==> src/rtl/io_ring_pwr_seq.sv <==
// IO-ring supply sequencer: ordered power-up/down of N_RAILS pad-ring segments with pg monitoring.
// Optional build macro IO_SEQ_PG_DEBOUNCE_EN adds a 4-sample debounce on synchronised power-good.
module io_ring_pwr_seq #(
  parameter int N_RAILS = 4,
  parameter int DLY_W   = 12,
  parameter int SYNC_ST = 2,
  localparam int IDX_W  = (N_RAILS > 1) ? $clog2(N_RAILS) : 1
) (
  input  logic               clk,
  input  logic               rst_n,
  input  logic               req_on,
  input  logic [DLY_W-1:0]   settle_dly,
  input  logic [DLY_W-1:0]   pg_timeout,
  input  logic [N_RAILS-1:0] rail_pg,
  output logic [N_RAILS-1:0] rail_en,
  output logic               busy,
  output logic               ring_ok,
  output logic               fault,
  output logic [IDX_W-1:0]   fault_idx,
  input  logic               fault_clr
);

  typedef enum logic [2:0] {
    S_OFF, S_UP_EN, S_UP_WAITPG, S_UP_SETTLE, S_ON, S_DN, S_FAULT
  } state_t;

  state_t             state_q, state_d;
  logic [IDX_W-1:0]   idx_q, idx_d;
  logic [DLY_W-1:0]   cnt_q, cnt_d, cnt_inc;
  logic [DLY_W-1:0]   settle_q, settle_d, tmo_q, tmo_d;
  logic [N_RAILS-1:0] en_q, en_d;
  logic               fault_q, fault_d;
  logic [IDX_W-1:0]   fidx_q, fidx_d;

  logic [N_RAILS-1:0] sync_q [SYNC_ST];
  logic [N_RAILS-1:0] pg_s, pg_f, pg_loss;
  logic [IDX_W-1:0]   loss_idx;

  // NOTE: synchroniser flops are plain registers, so they are reset like any other state.
  always_ff @(posedge clk or negedge rst_n) begin
    if (!rst_n) begin
      for (int s = 0; s < SYNC_ST; s++) sync_q[s] <= '0;
    end else begin
      sync_q[0] <= rail_pg;
      for (int s = 1; s < SYNC_ST; s++) sync_q[s] <= sync_q[s-1];
    end
  end

  assign pg_s = sync_q[SYNC_ST-1];

`ifdef IO_SEQ_PG_DEBOUNCE_EN
  logic [N_RAILS-1:0] pg_db;
  logic [1:0]         db_cnt [N_RAILS];

  // A new level is accepted only after four consecutive samples; any toggle back restarts the count.
  always_ff @(posedge clk or negedge rst_n) begin
    if (!rst_n) begin
      pg_db <= '0;
      for (int i = 0; i < N_RAILS; i++) db_cnt[i] <= '0;
    end else begin
      for (int i = 0; i < N_RAILS; i++) begin
        if (pg_s[i] == pg_db[i]) begin
          db_cnt[i] <= '0;
        end else if (db_cnt[i] == 2'd3) begin
          pg_db[i]  <= pg_s[i];
          db_cnt[i] <= '0;
        end else begin
          db_cnt[i] <= db_cnt[i] + 2'd1;
        end
      end
    end
  end

  assign pg_f = pg_db;
`else
  assign pg_f = pg_s;
`endif

  assign pg_loss = en_q & ~pg_f;

  always_comb begin
    loss_idx = '0;
    for (int i = N_RAILS - 1; i >= 0; i--) begin
      if (pg_loss[i]) loss_idx = IDX_W'(i);
    end
  end

  // NOTE: every variable assigned below gets its default first so no latch is inferred.
  always_comb begin
    state_d  = state_q;
    idx_d    = idx_q;
    cnt_d    = cnt_q;
    settle_d = settle_q;
    tmo_d    = tmo_q;
    en_d     = en_q;
    fault_d  = fault_q;
    fidx_d   = fidx_q;
    cnt_inc  = cnt_q + DLY_W'(1);

    case (state_q)
      S_OFF: begin
        en_d = '0;
        if (req_on) begin
          state_d = S_UP_EN;
          idx_d   = '0;
        end
      end
      S_UP_EN: begin
        en_d     = en_q | (N_RAILS'(1) << idx_q);
        cnt_d    = '0;
        settle_d = settle_dly;
        tmo_d    = pg_timeout;
        state_d  = S_UP_WAITPG;
      end
      S_UP_WAITPG: begin
        if (pg_f[idx_q]) begin
          state_d = S_UP_SETTLE;
          cnt_d   = '0;
        end else if (tmo_q != '0 && cnt_inc == tmo_q) begin
          state_d = S_FAULT;
          en_d    = '0;
          fault_d = 1'b1;
          fidx_d  = idx_q;
        end else begin
          cnt_d = cnt_inc;
        end
      end
      S_UP_SETTLE: begin
        if (cnt_q == settle_q) begin
          cnt_d = '0;
          // A dropped request takes effect only once the current step has settled.
          if (!req_on) begin
            state_d  = S_DN;
            en_d     = en_q & ~(N_RAILS'(1) << idx_q);
            settle_d = settle_dly;
          end else if (idx_q == IDX_W'(N_RAILS - 1)) begin
            state_d = S_ON;
          end else begin
            idx_d   = idx_q + IDX_W'(1);
            state_d = S_UP_EN;
          end
        end else begin
          cnt_d = cnt_inc;
        end
      end
      S_ON: begin
        if (|pg_loss) begin
          state_d = S_FAULT;
          en_d    = '0;
          fault_d = 1'b1;
          fidx_d  = loss_idx;
        end else if (!req_on) begin
          state_d  = S_DN;
          idx_d    = IDX_W'(N_RAILS - 1);
          en_d     = en_q & ~(N_RAILS'(1) << (N_RAILS - 1));
          cnt_d    = '0;
          settle_d = settle_dly;
        end
      end
      S_DN: begin
        if (cnt_q == settle_q) begin
          cnt_d = '0;
          if (idx_q == '0) begin
            state_d = S_OFF;
          end else begin
            idx_d    = idx_q - IDX_W'(1);
            en_d     = en_q & ~(N_RAILS'(1) << (idx_q - IDX_W'(1)));
            settle_d = settle_dly;
          end
        end else begin
          cnt_d = cnt_inc;
        end
      end
      S_FAULT: begin
        en_d = '0;
        if (fault_clr) begin
          state_d = S_OFF;
          fault_d = 1'b0;
        end
      end
      default: state_d = S_OFF;
    endcase
  end

  // NOTE: sequential state uses non-blocking assignments so all flops update together.
  always_ff @(posedge clk or negedge rst_n) begin
    if (!rst_n) begin
      state_q  <= S_OFF;
      idx_q    <= '0;
      cnt_q    <= '0;
      settle_q <= '0;
      tmo_q    <= '0;
      en_q     <= '0;
      fault_q  <= 1'b0;
      fidx_q   <= '0;
    end else begin
      state_q  <= state_d;
      idx_q    <= idx_d;
      cnt_q    <= cnt_d;
      settle_q <= settle_d;
      tmo_q    <= tmo_d;
      en_q     <= en_d;
      fault_q  <= fault_d;
      fidx_q   <= fidx_d;
    end
  end

  assign rail_en   = en_q;
  assign fault     = fault_q;
  assign fault_idx = fidx_q;
  assign ring_ok   = (state_q == S_ON);
  assign busy      = !(state_q inside {S_OFF, S_ON, S_FAULT});

endmodule

==> config.mk <==
export PLATFORM = ihp-sg13g2
export DESIGN_NAME = io_ring_pwr_seq
export DESIGN_NICKNAME = d
export VERILOG_FILES = /design/src/rtl/io_ring_pwr_seq.sv
export SDC_FILE = /design/constraint.sdc
export NUM_CORES = 1
export LEC_CHECK = 0
export ABC_CLOCK_PERIOD_IN_PS = 1500
export BUFFER_PORTS_ARGS = -buffer_cell sg13g2_buf_2
export CAP_MARGIN = 15
export CORE_ASPECT_RATIO = 1.4
export CORE_UTILIZATION = 45
export CTS_CLUSTER_DIAMETER = 120
export CTS_CLUSTER_SIZE = 5
export DETAILED_ROUTE_END_ITERATION = 10
export MAX_ROUTING_LAYER = Metal4
export PLACE_DENSITY = 0.77
export SYNTH_ARGS = -nofsm -noshare
export SYNTH_HDL_FRONTEND = slang
export SYNTH_SLANG_ARGS = --single-unit
==> constraint.sdc <==
create_clock -name clk -period 1.5 [get_ports clk]
set_input_delay 0 -clock clk [delete_from_list [all_inputs] [get_ports clk]]
set_output_delay 0 -clock clk [all_outputs]
set_load 0.005 [all_outputs]
==> ihp-sg13g2_excerpts/config.mk <==
# Excerpt of ihp-sg13g2/config.mk
# The design's config.mk overrides what is set with ?=.
export DONT_USE_CELLS += \
sg13g2_lgcp_1 \
sg13g2_sighold \
sg13g2_slgcp_1 \
sg13g2_dfrbp_2
export IO_PLACER_V ?= Metal2
export IO_PLACER_H ?= Metal3
export MIN_ROUTING_LAYER    ?= Metal2
export MAX_ROUTING_LAYER    ?= Metal5
==> ihp-sg13g2_excerpts/tech.lef <==
# Excerpt of ihp-sg13g2/lef/sg13g2_tech.lef
LAYER Metal1
  TYPE ROUTING ;
  DIRECTION HORIZONTAL ;
  PITCH 0.42 ;
  WIDTH 0.16 ;
END Metal1
LAYER Metal2
  TYPE ROUTING ;
  DIRECTION VERTICAL ;
  PITCH 0.48 ;
  WIDTH 0.20 ;
END Metal2
LAYER Metal3
  TYPE ROUTING ;
  DIRECTION HORIZONTAL ;
  PITCH 0.42 ;
  WIDTH 0.20 ;
END Metal3
LAYER Metal4
  TYPE ROUTING ;
  DIRECTION VERTICAL ;
  PITCH 0.48 ;
  WIDTH 0.20 ;
END Metal4
LAYER Metal5
  TYPE ROUTING ;
  DIRECTION HORIZONTAL ;
  PITCH 0.42 ;
  WIDTH 0.20 ;
END Metal5
# Excerpt of ihp-sg13g2/lef/sg13g2_stdcell.lef
SITE CoreSite
  CLASS CORE ;
  SIZE 0.48 BY 3.78 ;
END CoreSite
==> ihp-sg13g2_excerpts/setRC.tcl <==
# Excerpt of ihp-sg13g2/setRC.tcl
# Resistance in kohm and capacitance in pF, per um of wire. Final timing uses extracted values instead.
set_layer_rc -layer Metal2 -resistance 2.53519E-03 -capacitance 1.69121E-04
set_layer_rc -layer Metal3 -resistance 1.54329E-03 -capacitance 1.82832E-04
set_layer_rc -layer Metal4 -resistance 6.31424E-04 -capacitance 1.66454E-04
set_layer_rc -layer Metal5 -resistance 6.84051E-04 -capacitance 8.57431E-05
set_wire_rc -signal -resistance 2.07259E-03 -capacitance 1.73072E-04
set_wire_rc -clock -resistance 2.48603E-03 -capacitance 1.44812E-04
==> ihp-sg13g2_excerpts/cells.lib <==
/* Excerpt of the cell library that the flow read, with its values unchanged. It holds, for a
   selection of cell families, the type with the most instances after synthesis of run 1. It also
   covers part of the worst setup path after synthesis of run 1. Some of that path's arcs have their
   delay table, in full. The other tables are samples, cut to their first index points. Other cells,
   attributes and tables are omitted. */
/* ihp-sg13g2/lib/sg13g2_stdcell_typ_1p20V_25C.lib */
library (sg13g2_stdcell_typ_1p20V_25C) {
  delay_model : table_lookup;
  capacitive_load_unit (1,pf);
  leakage_power_unit : "1pW";
  time_unit : "1ns";
  voltage_unit : "1V";
  nom_temperature : 25;
  nom_voltage : 1.2;
  operating_conditions (sg13g2_stdcell_typ_1p20V_25C) {
    process : 1;
    temperature : 25;
    voltage : 1.2;
  }
  lu_table_template (TIMING_DELAY_7x7ds1) {
    variable_1 : input_net_transition;
    variable_2 : total_output_net_capacitance;
  }
  power_lut_template (passive_POWER_7x1ds1) {
    variable_1 : input_transition_time;
  }
  cell (sg13g2_buf_8) {
    area : 23.5872;
    pin (X) {
      direction : "output";
      function : "A";
      timing () {
        related_pin : "A";
        timing_sense : positive_unate;
        timing_type : combinational;
        cell_rise (TIMING_DELAY_7x7ds1) {
          index_1 ("0.0186, 0.0966, 0.174, 0.3294, 0.6408, 1.263, 2.5074");
          index_2 ("0.001, 0.1872, 0.312, 0.5184, 0.864, 1.44, 2.4");
          values ( \
            "0.0558704, 0.128711, 0.172578, 0.244419, 0.365035, 0.565099, 0.898737", \
            "0.0936785, 0.167695, 0.211413, 0.283443, 0.403843, 0.604508, 0.938082", \
            "0.118276, 0.194256, 0.23788, 0.309986, 0.430223, 0.630608, 0.964049", \
            "0.153844, 0.234287, 0.277558, 0.348997, 0.468887, 0.668695, 1.00243", \
            "0.202884, 0.292883, 0.335451, 0.406911, 0.526009, 0.725633, 1.05896", \
            "0.269509, 0.377137, 0.419155, 0.489546, 0.608051, 0.806617, 1.13888", \
            "0.359444, 0.487487, 0.536873, 0.606497, 0.725066, 0.923544, 1.25452" \
          );
        }
      }
    }
    pin (A) {
      direction : "input";
      capacitance : 0.00856578;
      rise_capacitance : 0.00870885;
      fall_capacitance : 0.00842272;
    }
  }
  cell (sg13g2_dfrbpq_1) {
    area : 48.9888;
    cell_leakage_power : 510.516;
    pin (Q) {
      direction : "output";
      function : "IQ";
    }
    pin (CLK) {
      direction : "input";
      capacitance : 0.00276968;
      rise_capacitance : 0.00296935;
      fall_capacitance : 0.00253673;
      internal_power () {
        rise_power (passive_POWER_7x1ds1) {
          index_1 ("0.0186, 0.0966, 0.174");
          values ( \
            "0.0110468, 0.0106605, 0.0106869" \
          );
        }
      }
    }
    pin (D) {
      direction : "input";
      capacitance : 0.00141962;
      rise_capacitance : 0.00140953;
      fall_capacitance : 0.00142972;
    }
    pin (RESET_B) {
      direction : "input";
      capacitance : 0.00508666;
      rise_capacitance : 0.00509659;
      fall_capacitance : 0.00507838;
    }
    ff (IQ,IQN) {
      clear : "RESET_B'";
      clocked_on : "CLK";
      next_state : "D";
    }
  }
  cell (sg13g2_nor2_1) {
    area : 7.2576;
    cell_leakage_power : 82.9235;
    pin (Y) {
      direction : "output";
      function : "!(A+B)";
    }
    pin (A) {
      direction : "input";
      capacitance : 0.00304068;
      rise_capacitance : 0.00301218;
      fall_capacitance : 0.00306918;
    }
    pin (B) {
      direction : "input";
      capacitance : 0.00291906;
      rise_capacitance : 0.00299277;
      fall_capacitance : 0.00284534;
    }
  }
  cell (sg13g2_o21ai_1) {
    area : 9.072;
    cell_leakage_power : 126.64;
    pin (Y) {
      direction : "output";
      function : "!((A1+A2)*B1)";
      timing () {
        related_pin : "A1";
        timing_sense : negative_unate;
        timing_type : combinational;
        cell_fall (TIMING_DELAY_7x7ds1) {
          index_1 ("0.0186, 0.0966, 0.174, 0.3294, 0.6408, 1.263, 2.5074");
          index_2 ("0.001, 0.0234, 0.039, 0.0648, 0.108, 0.18, 0.3");
          values ( \
            "0.0463427, 0.141384, 0.206096, 0.312835, 0.491527, 0.788969, 1.28459", \
            "0.0732122, 0.176555, 0.241735, 0.348663, 0.527427, 0.824863, 1.32033", \
            "0.089886, 0.206298, 0.274053, 0.382101, 0.560917, 0.858647, 1.35448", \
            "0.11147, 0.254549, 0.329951, 0.444608, 0.626838, 0.925009, 1.42063", \
            "0.137592, 0.328458, 0.419869, 0.550991, 0.749079, 1.05726, 1.55546", \
            "0.166737, 0.433131, 0.552685, 0.716619, 0.949946, 1.29328, 1.81636", \
            "0.199399, 0.565233, 0.732938, 0.954609, 1.25187, 1.66783, 2.264" \
          );
        }
      }
    }
    pin (A1) {
      direction : "input";
      capacitance : 0.00337155;
      rise_capacitance : 0.00346418;
      fall_capacitance : 0.00327892;
    }
    pin (A2) {
      direction : "input";
      capacitance : 0.0033406;
      rise_capacitance : 0.00352754;
      fall_capacitance : 0.00315366;
    }
    pin (B1) {
      direction : "input";
      capacitance : 0.00320963;
      rise_capacitance : 0.00329962;
      fall_capacitance : 0.00311964;
    }
  }
}
=== Cells and area after synthesis of run 1, for the excerpt's cell types ===
{| class="wikitable"
|+ Instances and area
! cell !! count !! area of all instances (um^2)
|-
| dfrbpq_1 || 56 || 2743.4
|-
| o21ai_1 || 51 || 462.7
|-
| nor2_1 || 33 || 239.5
|-
| buf_8 || 6 || 141.5
|-
| other types (27) || 256 || 2777.5
|-
| total || 402 || 6364.5
|}

=== Slew, load and delay along the worst setup path after synthesis of run 1 ===
Ideal clock, no wire load.

* Kind: reg2reg
* Launch clock arrival: 0.0000 ns

{| class="wikitable"
|+ Arcs
! cell !! arc !! edge in and out !! slew at the input (ns) !! load (pF) !! cell delay (ns) !! arrival at the output (ns)
|-
| dfrbpq_1 || CLK to Q || rise to rise || 0.0000 || 0.0087 || 0.1698 || 0.1698
|-
| buf_8 || A to X || rise to rise || 0.0467 || 0.0282 || 0.0802 || 0.2500
|-
| and4_1 || D to X || rise to rise || 0.0287 || 0.0082 || 0.1700 || 0.4200
|-
| and2_1 || A to X || rise to rise || 0.0588 || 0.0087 || 0.1067 || 0.5267
|-
| buf_8 || A to X || rise to rise || 0.0495 || 0.0141 || 0.0760 || 0.6026
|-
| mux2_1 || A0 to X || rise to rise || 0.0221 || 0.0031 || 0.0859 || 0.6886
|-
| nand4_1 || D to Y || rise to fall || 0.0348 || 0.0111 || 0.1688 || 0.8574
|-
| nor4_2 || C to Y || fall to rise || 0.1576 || 0.0172 || 0.2281 || 1.0855
|-
| or3_1 || C to X || rise to rise || 0.2146 || 0.0122 || 0.1583 || 1.2438
|-
| buf_8 || A to X || rise to rise || 0.0640 || 0.0347 || 0.0912 || 1.3350
|-
| o21ai_1 || A1 to Y || rise to fall || 0.0326 || 0.0014 || 0.0530 || 1.3880
|}

* Data arrival time: 1.3880 ns
* Required time: 1.3778 ns
* Setup slack: -0.0102 ns

==> out/results.ini, run 1 <==
[routing]
wl_per_cell_um=25.2
wl_metal2_um=7970
avgViaCountPerCell=6.60
vias=3619
wirelength_um=13800
drt_iter0_markers=206
dr_wl_metal3_um=4680
highest_layer=Metal4
ant_nets=0
wl_metal4_um=1170
drcViolationCount=0
firstDrtPassIters=4

[yosys]
ys_seq_elements=56
syn_area_mm2=0.00636
synth.distinct_cells=31
synthFlopType=dfrbpq_1
avgSynthCellArea_um2=15.8
yosys_warnings=1
synthCells=402
ys_seq_area_frac=0.431
synth_nets=434

[cts]
cts_made_buffers=9
clock_path_buffers=2
cts_tree=done
htreeDepth=3
clk_pin_slew_ns=0.05
cts_sinks=56
cts_root_buf=buf_4
clk_latency_ns=0.25

[floorplan]
start_util=0.468
die_h_um=176
ioPinCount=41
fp.dieW_um=136
num_rows=36
dieArea_mm2=0.0238
coreArea_mm2=0.0136
taps=0

[power_and_ir_drop]
ir_worst_vdd_v=0.00834
p_total_w=0.00663
powerDensity_mw_per_mm2=838
leakage_nw=406

[layout]
final_area_mm2=0.00791
post-route-util=0.582
drive_gt1_frac=0.173
diodes=0
nets=582
syn2layout_area_growth_pct=24.3

[timing]
hold_violations=0
finalWorstSetupSlack_ns=-0.137
hold_ws_ns=0.0479
worstMarginPinSlew_ns=0.342
skew_ns=0.0135
clock.fmax_mhz=611
max_slew_margin=0.864
rsz0062_at_grt=true
setup_violations=23
drv_fanout=0
fin_crit_sh=1.09
report.final.slew_viol_count=0
period_needed_ns=1.64

[placed_design]
place_hpwl_um=10600
gp_congestion=0.633
place_area_mm2=0.00707
port_buffers=40

[global_routing]
grt_use_total=0.111
grt_pass1_vias=3315
globalRouteOverflowTotal=0
grt_max_degree=9
grt_pass1_wl_um=21700
antenna_found_initial=0

[worst_setup_path]
path_max_fanout=8
cp_cell_sequence=and4_1 > buf_2 > nand4_1 > o21ai_1 > nand4_1 > nor4_2 > buf_2 > buf_8 > o21ai_1 > o21ai_1
cp.required_ns=1.61
worst_setup_path_end_kind=flop
critPathLaunch=cnt_q[3]
cp_slowest_stage_delay_ns=0.23
slowest_stage=nor4_2
critical_path.top_delay_family=simple AND/OR/NAND/NOR gates
critPathKind=flop to flop
critPathBufInv=3
cpMostUsedCell=o21ai_1
cp-start-kind=flop
worstReg2RegStart=cnt_q[3]
crit_arrival_ns=1.75

[run_status]
status=complete, but fails checks
violations=negative setup slack

[job]
drv_cap=0

[hold_path]
hold_class=input pin to flop
hp-start=fault_clr

## state kept, by name, indices dropped and copies added, names as in the netlist
signal / cells
settle_q: 12
tmo_q: 12
sync_q: 4
rail_en: 4
fault: 1
idx_q: 2
pg_f: 4
cnt_q: 12
fault_idx: 2
state_q: 3
## per-layer routing
metal,vias up,global-route usage
Metal1,1754,-
Metal2,1643,0.235
Metal3,222,0.0979
Metal4,0,0.00419
Metal5,-,-
## final timing paths
kind | endpoint | slack (ns) | depth (start not counted)
setup / recovery | cnt_q[5] | -0.14 | 10
min in group asynchronous | pg_f[0] | 0.33 | 2
setup reg to reg | cnt_q[5] | -0.14 | 10
hold reg to reg | pg_f[3] | 0.20 | 0
hold / removal | fault | 0.05 | 4
max in group asynchronous | cnt_q[8] | 0.60 | 4
## logic make-up after synthesis
kind of cell	after synthesis	share of synthesized area
DFF	56	0.431
AOI/OAI and AO/OA	85	0.130
buffers and inverters	47	0.0698
muxes	27	0.0801
xor gates and xnor gates	21	0.0479
and+or+nand+nor	166	0.241
## layout by cell type, fill, tap and decap left out, drive strengths merged, types with 2 or more instances in the layout
| master | count |
|---|---|
| nor2 | 33 |
| nand2 | 20 |
| a21oi | 15 |
| nand3 | 17 |
| xor2 | 2 |
| buf | 153 |
| o21ai | 51 |
| and2 | 5 |
| mux2 | 26 |
| nand2b | 22 |
| nand4 | 17 |
| dlygate4sd3 | 29 |
| nor3 | 5 |
| a22oi | 10 |
| xnor2 | 19 |
| nand3b | 5 |
| dfrbpq | 56 |
| inv | 11 |
| or2 | 11 |
| a21o | 6 |
| or3 | 4 |
| a221oi | 3 |
| nor2b | 9 |
| and4 | 3 |
| and3 | 2 |
| nor4 | 12 |
## Yosys cell counts, types with 6 or more instances
library cell,number,area (µm²)
a21o_1,6,76.2
a21oi_1,15,136
a22oi_1,10,108
buf_1,22,160
buf_2,6,54.4
buf_8,6,142
dfrbpq_1,56,2740
inv_1,11,59.9
mux2_1,26,472
nand2_1,20,145
nand2b_1,22,200
nand3_1,17,154
nand4_1,17,185
nor2_1,33,240
nor2b_1,9,81.6
nor4_1,11,120
o21ai_1,51,463
or2_1,11,99.8
xnor2_1,19,276
## where the power goes
group / switching (W) / internal, W
clock network: 0.000306 / 0.000221
registers: 0.000312 / 0.00274
logic: 0.00156 / 0.00150
total: 0.00217 / 0.00446
## tightest hold or removal path, stage by stage
cell and delay (ns):
buf_2 0.07, nand4_1 0.06, nand2_1 0.06, nand2_1 0.04
## layout make-up
class,instances,area (µm²)
fill,723,5670
multi-input combinational,299,3260
sequential,56,2760
timing repair buffer,173,1710
clock buffer,9,131
inverter,11,59.9
## metrics by stage
stage | instances | TNS, ns | setup WS (ns)
final | 548 | -1.63 | -0.137
after global routing | 548 | -5.15 | -0.239
after CTS | 541 | -0.829 | -0.0826
after detailed placement | 492 | -2.49 | -0.149
after global placement | 492 | -1.15 | -0.0995
after floorplan | 402 | 0 | 0.0192
## repair_timing
action	in CTS	in global routing
setup buffers	13	7
resized for setup	15	8
pin swaps	23	8
endpoints found under the hold margin	31	0
endpoints found under the setup margin	32	36
hold buffers	29	0
Note: power is estimated with default switching activity, not from simulation.
==> run 2: changes to the inputs <==
==> config.mk (replaced) <==
export PLATFORM = ihp-sg13g2
export DESIGN_NAME = io_ring_pwr_seq
export DESIGN_NICKNAME = d
export VERILOG_FILES = /design/src/rtl/io_ring_pwr_seq.sv
export SDC_FILE = /design/constraint.sdc
export NUM_CORES = 1
export LEC_CHECK = 0
export ABC_CLOCK_PERIOD_IN_PS = 1600
export BUFFER_PORTS_ARGS = -buffer_cell sg13g2_buf_2
export CAP_MARGIN = 15
export CORE_ASPECT_RATIO = 1.4
export CORE_UTILIZATION = 45
export CTS_CLUSTER_DIAMETER = 120
export CTS_CLUSTER_SIZE = 6
export DETAILED_ROUTE_END_ITERATION = 10
export MAX_ROUTING_LAYER = Metal4
export PLACE_DENSITY = 0.75
export SYNTH_ARGS = -nofsm -noshare
export SYNTH_HDL_FRONTEND = slang
export SYNTH_SLANG_ARGS = --single-unit
==> constraint.sdc (replaced) <==
create_clock -name clk -period 1.6 [get_ports clk]
set_input_delay 0 -clock clk [delete_from_list [all_inputs] [get_ports clk]]
set_output_delay 0 -clock clk [all_outputs]
set_load 0.005 [all_outputs]
==> out/results.ini, run 2 (synthesis results as in run 1) <==
[global_routing]
grt_use_total=0.109  ; -0.00199
globalRouteOverflowTotal=0  ; unchanged
grt_pass1_wl_um=21200  ; -2.2%
grt_pass1_vias=3241  ; -2.2%
grt_max_degree=9  ; unchanged
antenna_found_initial=0  ; unchanged

[floorplan]
coreArea_mm2=0.0136  ; unchanged
taps=0  ; unchanged
fp.dieW_um=136  ; unchanged
die_h_um=176  ; unchanged
num_rows=36  ; unchanged
dieArea_mm2=0.0238  ; unchanged
ioPinCount=41  ; unchanged
start_util=0.468  ; unchanged

[layout]
final_common_cell=buf_1
drive_gt1_frac=0.163  ; -0.0103
nets=549  ; -5.7%
n_fill_cell=726  ; +0.41%
stdcell_count=515  ; -6.0%
syn2layout_area_growth_pct=20.0
final_area_mm2=0.00764  ; -3.5%
diodes=0  ; unchanged
reg_top3=cnt_q x12, settle_q x12, tmo_q x12
final_cell_mix=buf_1, o21ai_1, buf_2, dfrbpq_1, nor2_1

[worst_setup_path]
worst_setup_path_end_kind=flop
cp-start-kind=flop
cp_cell_sequence=xnor2_1 > nand4_1 > buf_1 > nor4_1 > nor4_1 > nor2_2 > buf_8 > mux2_1
crit_arrival_ns=1.70  ; -0.05 ns
path_max_fanout=8  ; unchanged
critical_path.top_delay_family=simple AND/OR/NAND/NOR gates
cpMostUsedCell=nor4_1
critPathKind=flop to flop
rrSetupSlack_ns=0.02  ; +0.16 ns
cp.required_ns=1.72  ; +0.11 ns
critPathBufInv=2  ; -1
slowest_stage=dfrbpq_1
cp_slowest_stage_delay_ns=0.27  ; +0.04 ns

[power_and_ir_drop]
ir_worst_vdd_v=0.00605  ; -27%
intPower_w=0.00410  ; -7.9%
swShare=0.327  ; -0.000720
pwr-share-comb=0.445  ; -0.015
leakage_nw=422  ; +4.0%
seqPwrFrac=0.473  ; +0.013
p_sw_w=0.00199  ; -8.2%
power_frac_clock=0.082  ; +0.002
powerDensity_mw_per_mm2=798  ; -4.7%

[routing]
wirelength_um=13500  ; -2.1%
avgViaCountPerCell=6.52  ; -1.3%
firstDrtPassIters=5  ; +1
drt_iter0_markers=245  ; +19%
ant_nets=0  ; unchanged
vias=3356  ; -7.3%
wl_per_cell_um=26.3  ; +4.2%
drcViolationCount=0  ; unchanged

[timing]
fin_crit_sh=0.984  ; -0.107
worstMarginPinSlew_ns=0.288  ; -0.0541 ns
clock.fmax_mhz=635  ; +3.9%
rsz0062_at_grt=true
report.final.slew_viol_count=0  ; unchanged
max_slew_margin=0.885  ; +0.0216
skew_ns=0.00982  ; -0.00367 ns
drv_fanout=0  ; unchanged
period_needed_ns=1.58  ; -0.0620 ns
setup_violations=0  ; -100%
hold_violations=0  ; unchanged

[cts]
cts_sinks=56  ; unchanged
htreeDepth=3  ; unchanged
clk_pin_slew_ns=0.05  ; about the same
cts_root_buf=buf_4
clock_path_buffers=2  ; unchanged
clk_latency_ns=0.25  ; about the same
cts_made_buffers=9  ; unchanged
cts_tree=done

[placed_design]
port_buffers=40  ; unchanged
gp_congestion=0.627  ; -0.93%
place_area_mm2=0.00684  ; -3.3%
dp.cells=468  ; -4.9%
place_hpwl_um=10100  ; -4.3%

[run_status]
status=finished, final reports clean

[job]
drv_cap=0  ; unchanged

[hold_path]
hold_class=input pin to flop

run 2: worst register-to-register path, stage delays in order (launching register included):
cell and delay [ns]:
dfrbpq_1 0.27, xnor2_1 0.13, nand4_1 0.19, buf_1 0.14, nor4_1 0.18, nor4_1 0.12
nor2_2 0.14, buf_8 0.12, mux2_1 0.17
run 2: repair_timing:
item                                    4_1_cts  5_1_grt
setup buffers                                 1        8
endpoints found under the setup margin       24       32
pin swaps                                     1       17
hold endpoints to repair                     32        0
resized for setup                             5       22
hold buffers                                 29        0
run 2: through the flow:
stage	hold slack (ns)	util	worst slack (ns)	setup TNS (ns)	power (W)
global placement	0.0925	0.503	-0.0180	-0.0770	0.00531
global route	0.0347	0.562	-0.0680	-0.942	0.00648
finish	0.0362	0.562	0.0249	0	0.00610
detailed placement	0.0921	0.503	-0.0508	-0.589	0.00538
floorplan	0.0322	-	0.0898	0	0.00472
CTS	0.0193	0.549	0.00117	0	0.00594
run 2: layout make-up:
type | count | area (µm²) | share of cell area
Clock buffer | 9 | 131 | 0.0171
Timing Repair Buffer | 140 | 1440 | 0.189
Sequential cell | 56 | 2760 | 0.362
Multi-Input combinational cell | 299 | 3250 | 0.425
Inverter | 11 | 59.9 | 0.00784
run 2: routing by layer:
| layer | share of wire | wire (µm) | global-route usage |
|---|---|---|---|
| Metal2 | 0.57 | 7760 | 0.229 |
| Metal3 | 0.34 | 4650 | 0.0962 |
| Metal4 | 0.083 | 1120 | 0.00553 |
| Metal5 | 0 | 0 | - |
run 2: final timing paths:
kind / from / cells after the start / end
setup / recovery: cnt_q[9] / 8 / settle_q[4]
hold / removal: fault_clr / 4 / fault
setup reg to reg: cnt_q[9] / 8 / settle_q[4]
hold reg to reg: sync_q[7] / 0 / pg_f[3]
max in group asynchronous: rst_n / 4 / settle_q[5]
min in group asynchronous: rst_n / 2 / sync_q[5]
run 2: power groups by stage:
stage | logic, W | clock network (W) | registers [W]
final | 0.00271 | 0.000497 | 0.00289
after CTS | 0.00254 | 0.000511 | 0.00289
after global placement | 0.00241 | 0 | 0.00290
after detailed placement | 0.00248 | 0 | 0.00291
after global routing | 0.00299 | 0.000560 | 0.00293
after floorplan | 0.00198 | 0 | 0.00274
==> run 3: changes to the inputs <==
--- a/config.mk
+++ b/config.mk
@@ -6,15 +6,15 @@
 export NUM_CORES = 1
 export LEC_CHECK = 0
 export ABC_CLOCK_PERIOD_IN_PS = 1600
-export BUFFER_PORTS_ARGS = -buffer_cell sg13g2_buf_2
 export CAP_MARGIN = 15
 export CORE_ASPECT_RATIO = 1.4
-export CORE_UTILIZATION = 45
+export CORE_UTILIZATION = 30
 export CTS_CLUSTER_DIAMETER = 120
 export CTS_CLUSTER_SIZE = 6
 export DETAILED_ROUTE_END_ITERATION = 10
+export DONT_BUFFER_PORTS = 1
 export MAX_ROUTING_LAYER = Metal4
-export PLACE_DENSITY = 0.75
+export PLACE_DENSITY = 0.54
 export SYNTH_ARGS = -nofsm -noshare
 export SYNTH_HDL_FRONTEND = slang
 export SYNTH_SLANG_ARGS = --single-unit
==> out/results.ini, run 3 (synthesis results as in run 1) <==
[global_routing]
grt_max_degree=57  ; +48
grt_pass1_wl_um=22000  ; +3.6%
grt_use_total=0.0817  ; -0.0275
antenna_found_initial=0  ; unchanged
globalRouteOverflowTotal=0  ; unchanged
grt_pass1_vias=3176  ; -2.0%

[layout]
reg_top3=cnt_q x12, settle_q x12, tmo_q x12
drive_gt1_frac=0.112  ; -0.0509
n_fill_cell=1334  ; +84%
regArea_mm2=0.00276  ; -0.13%
final_cell_mix=buf_1, o21ai_1, dfrbpq_1, nor2_1, dlygate4sd3_1
nets=524  ; -4.6%
final_common_cell=buf_1
multiInputGateArea_mm2=0.00324  ; -0.11%
diodes=0  ; unchanged
syn2layout_area_growth_pct=18.7

[worst_setup_path]
crit_arrival_ns=1.59  ; -0.11 ns
cp_slowest_stage_delay_ns=0.23  ; -0.04 ns
worst_setup_path_end_kind=flop
path_max_fanout=8  ; unchanged
cp-start-kind=flop
critPathKind=flop to flop
cp_cell_sequence=and4_2 > buf_1 > nand2b_1 > nand3_1 > nand4_1 > buf_2 > nor4_2 > buf_2 > buf_8 > o21ai_1 > o21ai_1
cp.required_ns=1.64  ; -0.08 ns
ff2ff_path_depth=11  ; +3
slowest_stage=dfrbpq_2

[floorplan]
die_h_um=207  ; +18%
num_rows=45  ; +25%
start_util=0.306  ; -0.163
ioPinCount=41  ; unchanged
fp.dieW_um=158  ; +17%
taps=0  ; unchanged
coreArea_mm2=0.0208  ; +53%
dieArea_mm2=0.0328  ; +38%

[run_status]
violations=max-fanout violations
status=complete, but fails checks

[placed_design]
pre_cts_ws_ns=-0.148  ; -0.0975 ns
place_hpwl_um=10900  ; +7.4%
port_buffers=0  ; -100%
gp_congestion=0.598  ; -4.7%

[timing]
finalWorstSetupSlack_ns=0.0495  ; +0.0245 ns
worstMarginPinSlew_ns=0.629  ; +0.340 ns
report.final.slew_viol_count=0  ; unchanged
skew_ns=0.00399  ; -0.00583 ns
setup_violations=0  ; unchanged
period_needed_ns=1.55  ; -0.0245 ns
fin_crit_sh=0.969  ; -0.0153
rsz0062_at_grt=true
drv_fanout=2  ; +2
clock.fmax_mhz=645  ; +1.6%
hold_ws_ns=0.0370  ; +0.000765 ns
hold_violations=0  ; unchanged
max_slew_margin=0.749  ; -0.136

[cts]
cts_sinks=56  ; unchanged
cts_made_buffers=9  ; unchanged
clk_pin_slew_ns=0.03  ; -0.02 ns
clock_path_buffers=2  ; unchanged
cts_root_buf=buf_8
cts_tree=done
clk_latency_ns=0.17  ; -0.08 ns
htreeDepth=3  ; unchanged

[power_and_ir_drop]
powerDensity_mw_per_mm2=849  ; +6.4%
ir_worst_vdd_v=0.00929  ; +53%
leakage_nw=874  ; +110%

[routing]
ant_nets=0  ; unchanged
firstDrtPassIters=4  ; -1
wl_per_cell_um=28.6  ; +8.9%
vias=3252  ; -3.1%
drt_iter0_markers=253  ; +3.3%
avgViaCountPerCell=6.64  ; +1.8%
wirelength_um=14000  ; +3.6%
drcViolationCount=0  ; unchanged

[hold_path]
hold_class=input pin to asynchronous set/reset pin

[job]
drv_cap=0  ; unchanged

==> run 3: where the power goes <==
group / switching [W] / internal, W
Sequential: 0.000305 / 0.00258
Combinational: 0.00142 / 0.00138
Clock: 0.000325 / 0.000414
Total: 0.00205 / 0.00437
==> run 3: what timing repair did <==
item	4_1_cts	5_1_grt
pin swaps	3	21
resized for setup	9	21
endpoints found under the hold margin	84	36
endpoints found under the setup margin	30	35
hold buffers	28	2
setup buffers	8	10
==> run 3: final cells by class <==
class / instances / share of cell area
multi-input cells: 299 / 0.429
clock buffers: 9 / 0.0281
repair buffers: 115 / 0.170
flip-flops and latches: 56 / 0.365
inverters: 11 / 0.00793
==> run 3: worst max-delay path: cells and delay by family, from the launching register on <==
kind / cells / cell delay (ns)
flops: 1 / 0.23
compound gates: 2 / 0.11
simple gates: 5 / 0.65
buf+inv: 4 / 0.44
==> run 3: final timing paths <==
check	from	endpoint	slack, ns
max	cnt_q[0]	cnt_q[1]	0.05
min	rst_n	state_q[1]	0.04
max reg2reg	cnt_q[0]	cnt_q[1]	0.05
min reg2reg	sync_q[5]	pg_f[1]	0.19
max in group asynchronous	rst_n	cnt_q[6]	0.70
min in group clk	fault_clr	fault	0.04
==> run 3: layer usage <==
| layer | up-vias | routed length [µm] | track usage |
|---|---|---|---|
| Metal5 | - | 0 | - |
| Metal4 | 0 | 832 | 0.00395 |
| Metal3 | 123 | 4700 | 0.0721 |
| Metal2 | 1488 | 8490 | 0.171 |
| Metal1 | 1641 | - | - |
==> run 3: metrics by stage <==
step | total power (W) | TNS, ns | utilization | cells | cell area [µm²]
floorplan | 0.00472 | 0 | - | 402 | 6360
global placement | 0.00539 | -1.28 | 0.315 | 434 | 6560
detailed placement | 0.00543 | -1.88 | 0.315 | 434 | 6560
CTS | 0.00627 | 0 | 0.351 | 479 | 7320
global route | 0.00682 | -0.584 | 0.363 | 490 | 7560
finish | 0.00642 | 0 | 0.363 | 490 | 7560
